File: config.mk
export PLATFORM = asap7
export DESIGN_NAME = mod3_frame_tx
export DESIGN_NICKNAME = d
export VERILOG_FILES = /design/src/rtl/mod3_frame_tx.sv
export SDC_FILE = /design/constraint.sdc
export NUM_CORES = 1
export LEC_CHECK = 0
export BUFFER_PORTS_ARGS = -buffer_cell BUFx2_ASAP7_75t_R
export CORE_MARGIN = 1
export CORE_UTILIZATION = 45
export CORNER = WC
export DETAILED_ROUTE_END_ITERATION = 16
export GPL_ROUTABILITY_DRIVEN = 0
export PLACE_DENSITY = 0.72
export SLEW_MARGIN = 25
export SYNTH_ARGS = -nofsm -noshare
export SYNTH_HDL_FRONTEND = slang
export SYNTH_SLANG_ARGS = --single-unit
File: constraint.sdc
# times in ps, capacitances in fF
create_clock -name clk -period 745 [get_ports clk]
set_input_delay 37.25 -clock clk [delete_from_list [all_inputs] [get_ports clk]]
set_output_delay 37.25 -clock clk [all_outputs]
set_load 5 [all_outputs]
File: src/rtl/mod3_frame_tx.sv
// Serial frame transmitter: shifts a WIDTH-bit payload out MSB-first, then a 2-bit
// check field that makes the whole frame, read as an unsigned number, divisible by 3.
module mod3_frame_tx #(
    parameter int WIDTH = 8
) (
    input  logic             clk,
    input  logic             reset,
    input  logic [WIDTH-1:0] data_i,
    input  logic             valid_i,
    output logic             ready_o,
    input  logic             tx_en_i,
    output logic             tx_o,
    output logic             tx_valid_o,
    output logic             sof_o,
    output logic             eof_o,
    output logic [1:0]       dbg_state_o
);

    // Handshake: a word transfers on a rising edge where valid_i && ready_o; ready_o
    // is high only in IDLE, and the upstream holds data_i/valid_i until that edge.

    localparam int CW = (WIDTH > 1) ? $clog2(WIDTH) : 1;
    localparam logic [CW-1:0] CNT_MAX = CW'(WIDTH - 1);
    localparam logic [CW-1:0] CNT_ONE = CW'(1);
    localparam logic [CW-1:0] CNT_ZERO = '0;

    typedef enum logic [1:0] {
        S_IDLE  = 2'd0,
        S_DATA  = 2'd1,
        S_CHECK = 2'd2
    } state_t;

    state_t           r_state;
    logic [WIDTH-1:0] r_shift;
    logic [1:0]       r_res;
    logic [CW-1:0]    r_cnt;

    logic [1:0]       w_res_next;
    logic [1:0]       w_chk;
    logic             w_bit;

    // Residue update (2*r + b) mod 3; r never holds 3.
    always_comb begin
        w_res_next = 2'd0;
        case ({r_res, r_shift[WIDTH-1]})
            3'b000:  w_res_next = 2'd0;
            3'b001:  w_res_next = 2'd1;
            3'b010:  w_res_next = 2'd2;
            3'b011:  w_res_next = 2'd0;
            3'b100:  w_res_next = 2'd1;
            3'b101:  w_res_next = 2'd2;
            default: w_res_next = 2'd0;
        endcase
    end

    always_comb begin
        w_chk = 2'b00;
        case (r_res)
            2'd1:    w_chk = 2'b10;
            2'd2:    w_chk = 2'b01;
            default: w_chk = 2'b00;
        endcase
    end

    // In CHECK the counter runs 1 then 0, selecting c[1] then c[0].
    assign w_bit = (r_state == S_DATA) ? r_shift[WIDTH-1]
                                       : (r_cnt[0] ? w_chk[1] : w_chk[0]);

    assign ready_o     = (r_state == S_IDLE);
    assign tx_valid_o  = (r_state != S_IDLE) && tx_en_i;
    assign tx_o        = tx_valid_o && w_bit;
    assign sof_o       = tx_valid_o && (r_state == S_DATA) && (r_cnt == CNT_MAX);
    assign eof_o       = tx_valid_o && (r_state == S_CHECK) && (r_cnt == CNT_ZERO);
    assign dbg_state_o = r_state;

    always_ff @(posedge clk or posedge reset) begin
        if (reset) begin
            r_state <= S_IDLE;
            r_shift <= '0;
            r_res   <= 2'd0;
            r_cnt   <= '0;
        end else begin
            case (r_state)
                S_IDLE: begin
                    if (valid_i) begin
                        r_shift <= data_i;
                        r_res   <= 2'd0;
                        r_cnt   <= CNT_MAX;
                        r_state <= S_DATA;
                    end
                end
                S_DATA: begin
                    if (tx_en_i) begin
                        r_res   <= w_res_next;
                        r_shift <= {r_shift[WIDTH-2:0], 1'b0};
                        if (r_cnt == CNT_ZERO) begin
                            r_cnt   <= CNT_ONE;
                            r_state <= S_CHECK;
                        end else begin
                            r_cnt <= r_cnt - CNT_ONE;
                        end
                    end
                end
                S_CHECK: begin
                    if (tx_en_i) begin
                        if (r_cnt == CNT_ZERO) begin
                            r_state <= S_IDLE;
                        end else begin
                            r_cnt <= r_cnt - CNT_ONE;
                        end
                    end
                end
                default: r_state <= S_IDLE;
            endcase
        end
    end

endmodule

Word-level counts from Yosys, hierarchy flattened
Index checks and enable logic that the tools add are counted.
- register bits after elaboration: 15
- input port bits: 12
- output and inout bits: 7
- word-level logic and storage cells: 58
- $add $sub $neg: 1
- equality and inequality tests: 15
- mux-type cells: 22
- reductions and logical operators: 16
- operators with widths (cell ; number):
    8-bit two-way mux ; 2
    8-bit one-hot mux with 2 select lines ; 1
    3-bit two-way mux ; 5
    2-bit two-way mux ; 7
    2-bit one-hot mux with 2 select lines ; 3
    5-bit AND reduction ; 2
    3-bit equality test (second input constant) ; 3
    3-bit one-hot mux with 3 select lines ; 1
    2-bit != test (second input constant) ; 4
    1-bit logical AND ; 6
    2-bit one-hot mux with 3 select lines ; 1
    2-bit by 1-bit equality test with 1-bit output (second input constant) ; 2
    2-bit equality test (second input constant) ; 2
    2-bit by 1-bit != test with 1-bit output (second input constant) ; 2
    2-bit nonzero test ; 2
    2-bit OR reduction ; 2
    3-bit by 1-bit equality test with 1-bit output (second input constant) ; 1
    3-bit by 2-bit equality test with 1-bit output (second input constant) ; 1
    3-bit logical NOT ; 1
    3-bit AND reduction ; 1
    3-bit nonzero test ; 1
    3-bit by 1-bit subtractor with 3-bit output (second input constant) ; 1
    2-bit logical NOT ; 1
    1-bit two-way mux ; 2

Depth between registers and ports, before layout
- depth after elaboration: 5
- depth in mapped cells: 6
- depth with buffers taken out: 4

Worst setup path after synthesis
No wires, ideal clock.
- kind: reg2reg
- start point: reg r_state[1] (netlist: dbg_state_o[1])
- end point: reg r_shift[0]
- setup time: 33.3 ps
- arrival time: 342.8 ps
- data required time: 711.7 ps
- slack: 368.9 ps
- cell stages (with the launch flop): 6
- buffers on the path: 1
- clock period less this slack: 376.1 ps
- cell sequence: DFFASRHQNx1 -> NAND2x2 -> INVx2 -> AOI22x1 -> AO32x1 -> BUFx2
- cells in the longest elaborated chain, start to end: 3
- elaborated cells between the ends (all ways): 7
- RTL lines (element ; line ; source):
    from (decl) ; 33 ; state_t r_state;
    from (signal assigned) ; 78 ; r_state <= S_IDLE;
    from (signal assigned) ; 89 ; r_state <= S_DATA;
    from (signal assigned) ; 98 ; r_state <= S_CHECK;
    2-bit logical NOT * ; -- ;
    named net ready_o ; 10 ; output logic ready_o,
    2-bit != test (no source line) / 2-bit nonzero test (equally long branches) ; -- ;
    3-bit AND reduction (no source line) ; -- ;
    to (signal assigned) ; 86 ; r_shift <= data_i;
    to (signal assigned) ; 95 ; r_shift <= {r_shift[WIDTH-2:0], 1'b0};
    to (decl) ; 34 ; logic [WIDTH-1:0] r_shift;
The timed path passes the listed nets; every way through them passes the cells marked *.
A chain may end at the register's enable or synchronous reset.

Worst setup path after layout
- start point: reg r_state[0] (netlist: dbg_state_o[0])
- end point: out tx_o
- cells in the longest elaborated chain, start to end: 3
- elaborated cells between the ends (all ways): 5
- RTL lines (element ; line ; source):
    2-bit by 1-bit equality test with 1-bit output / 2-bit nonzero test (equally long branches) ; 66, 70 ;
    1-bit two-way mux / 1-bit logical AND (equally long branches) ; 66, 70 ;
    1-bit logical AND * ; 71 ; assign tx_o = tx_valid_o && w_bit;
    to (decl) ; 12 ; output logic tx_o,
Every way passes the cells marked *; elsewhere a longest branch is shown, timed or not.

==> results.cfg <==
[route]
routed_wl_um = 248
drc = 0
dr.pass1.iters = 2
dr_wl_m3_um = 111
vias_per_cell = 6.173
num_vias = 1068
ant_nets = 0
wirelength_m2_um = 99
m4_length_um = 26
post_drt_wl_per_cell_um = 1.434
drt_iter0_drc = 26

[clock_tree]
cts_buffers = 3
cts_tree = done
cts_max_level = 1
cts_setup_buffers = 0
clockBufferDepth = 2
clk_pin_slew_worst_paths_ps = 48
clkLatencyLatePin_ps = 67
clkSinkCount = 15
clockRootBuffer = BUFx2

[worst_setup_path]
cp_slowest_cell = DFFASRHQNx1
crit_fanout = 16
timing_worst_setup_path_type = reg -> out
cpPeakStageDelay_ps = 176
cp.arrival_ps = 471
worst_setup_path_start_kind = flip-flop
crit_chain = INVx2 -> AND2x2 -> OR3x1 -> AND3x1 -> BUFx2
reg2reg_setup_slack_ps = 292
worstRegToRegCells = 4
regToRegStartpoint = dbg_state_o[0]
endpoint_kind = output pin
required_ps = 708
timing.rr.end = r_shift[0]

[final_layout]
fin_cells = 173
area.growth.synth_to_final_pct = 18.72
final_cell_mix = BUFx2 (22), INVx1 (15), DFFASRHQNx1 (15), TIEHIx1 (15), OA211x2 (11)
drive_above_1_share = 0.3383
diodes = 0
design_area_um2 = 16.83
n_fill_cell = 169
nNetsFinal = 146
final_common_cell = BUFx2

[logic_synthesis]
synth_comb_area_leader = compound AO/OA/AOI/OAI gates
synth-compound-area-share = 0.2654
synth_top_area_share = 0.4012
netlist_area_um2 = 14.17
synth-simple-area-share = 0.2068
synth_area_leaders = DFFASRHQNx1 (40%), OA211x2 (9.1%), AOI21x1 (7.4%)
synth_cell_types = 28
synth-seq-cells = 15
synthCells = 105
yosysWarningCount = 1
synth-adder-area-share = 0
synth_largest_area_cell = DFFASRHQNx1
syn_area_per_cell_um2 = 0.1350
yosysSeqAreaShare = 0.4012
synthXorXnorAreaFrac = 0.01132

[global_routing]
grt_overflow = 0
grt_pass1_wl_um = 434
grt_pass1_vias = 1031
grt_start_max_net_pins = 17
track_usage = 0.05599

[place]
port_buffers = 18
placed_area_um2 = 16.45
place.detailed.hpwl_um = 188.2
placed_cells = 168

[worst_hold_path]
holdPathEnd = r_shift[0]
min_from = valid_i
min_path_cells = 2
hold_path.class = in -> reg

[run]
cap_violations = 0

[status]
outcome = finished clean

[timing]
rsz0062_at_grt = no
hold_violations = 0
setup_tns_ps = 0
min_period_over_period = 0.6817
finalCriticalPeriod_ps = 507.9
slew_viol_final = 0
fmax_mhz = 1969
fin_worst_skew_ps = 7.121
worst-slew-pin-transition_ps = 200.9
slew_headroom = 0.3722
setup_violations = 0

[pwr]
pwr_density_cell_nw_per_um2 = 7326
vdd_drop_max_mv = 3.164
leakage_nw = 144.3
power_w = 0.0001233

[floorplanning]
core_um2 = 30.03
die_y_um = 7.611
fp.dieW_um = 7.611
num_rows = 20
io_pins = 19
initial_core_util = 0.4718
dieArea_um2 = 57.93
[routing by layer]
layer,vias up,global-route usage,share of wire
M7,-,0,0
M5,0,0.02525,0.040
M3,70,0.09446,0.45
M2,586,0.1407,0.40
M1,399,-,-
M6,0,0,0
M4,13,0.01908,0.10
[sequential cells by signal, indices dropped and copies added, names as in the netlist]
register,flops
dbg_state_o,2
r_cnt,3
r_res,2
r_shift,8
[where the power goes]
group	internal, W	switching, W
registers	0.0000320	0.0000138
clock network	0.00000378	0.00000656
logic	0.0000334	0.0000335
[repair_timing]
action,in CTS,in global routing
hold endpoints to repair,1,0
hold buffers,1,0
gates resized for setup,0,0
endpoints found under the setup margin,0,0
[Yosys cell counts]
| library cell | count |
|---|---|
| AOI21x1 | 9 |
| AND3x1 | 8 |
| AND4x1 | 1 |
| NAND3x1 | 1 |
| OA21x2 | 1 |
| BUFx3 | 1 |
| OR2x2 | 2 |
| OAI21x1 | 1 |
| NAND2x1 | 4 |
| OR3x1 | 9 |
| AO22x1 | 1 |
| NOR3x1 | 1 |
| XOR2x2 | 1 |
| AO32x1 | 1 |
| OA221x2 | 1 |
| BUFx6f | 2 |
| BUFx2 | 6 |
| AOI22x1 | 2 |
| OA211x2 | 11 |
| INVx1 | 15 |
| DFFASRHQNx1 | 15 |
| AOI211x1 | 1 |
| TIEHIx1 | 1 |
| NAND2x2 | 1 |
| AO21x1 | 3 |
| NOR2x1 | 1 |
| INVx2 | 2 |
| AND2x2 | 3 |
[worst max-delay path by stage]
| stage | cells past startpoint | startpoint | end |
|---|---|---|---|
| final | 5 | dbg_state_o[0] | tx_o |
| after global routing | 5 | dbg_state_o[0] | sof_o |
| after CTS | 5 | dbg_state_o[0] | sof_o |
| after detailed placement | 4 | dbg_state_o[0] | r_shift[0] |
| after global placement | 4 | dbg_state_o[0] | r_shift[0] |
| after floorplan | 5 | dbg_state_o[1] | r_shift[0] |
[cells by family (layout without fill, tap and decap cells)]
family | count (synthesis) | count (layout)
AO/OA/AOI/OAI | 31 | 31
XOR/XNOR | 1 | 1
buffers and inverters | 26 | 40
flip-flops | 15 | 15
other | 1 | 15
AND/OR/NAND/NOR | 31 | 31
[layout make-up]
type | count | area [µm²] | share of cell area
inverters | 17 | 0.7727 | 0.04593
clock inverters | 1 | 0.08748 | 0.005199
flip-flops and latches | 15 | 5.686 | 0.3380
multi-input cells | 63 | 6.853 | 0.4073
repair buffers | 19 | 1.385 | 0.08232
well taps | 40 | 1.166 | 0.06932
clock buffers | 3 | 0.2187 | 0.01300
tie cells | 15 | 0.6561 | 0.03899
[critical path, delay by kind of cell, from the launching register on]
kind	cells	cell delay (ps)
buffers and inverters	2	82
DFF	1	176
and+or+nand+nor	3	142
[through the flow]
stage	hold WS [ps]	utilization	setup WS [ps]
after global routing	2.835	0.5602	215.5
after global placement	77.27	0.5476	309.0
after CTS	4.009	0.5602	239.5
final	5.940	0.5602	237.1
after floorplan	53.75	-	368.9
after detailed placement	77.68	0.5476	297.2
Power figures use the tool's default switching activity.
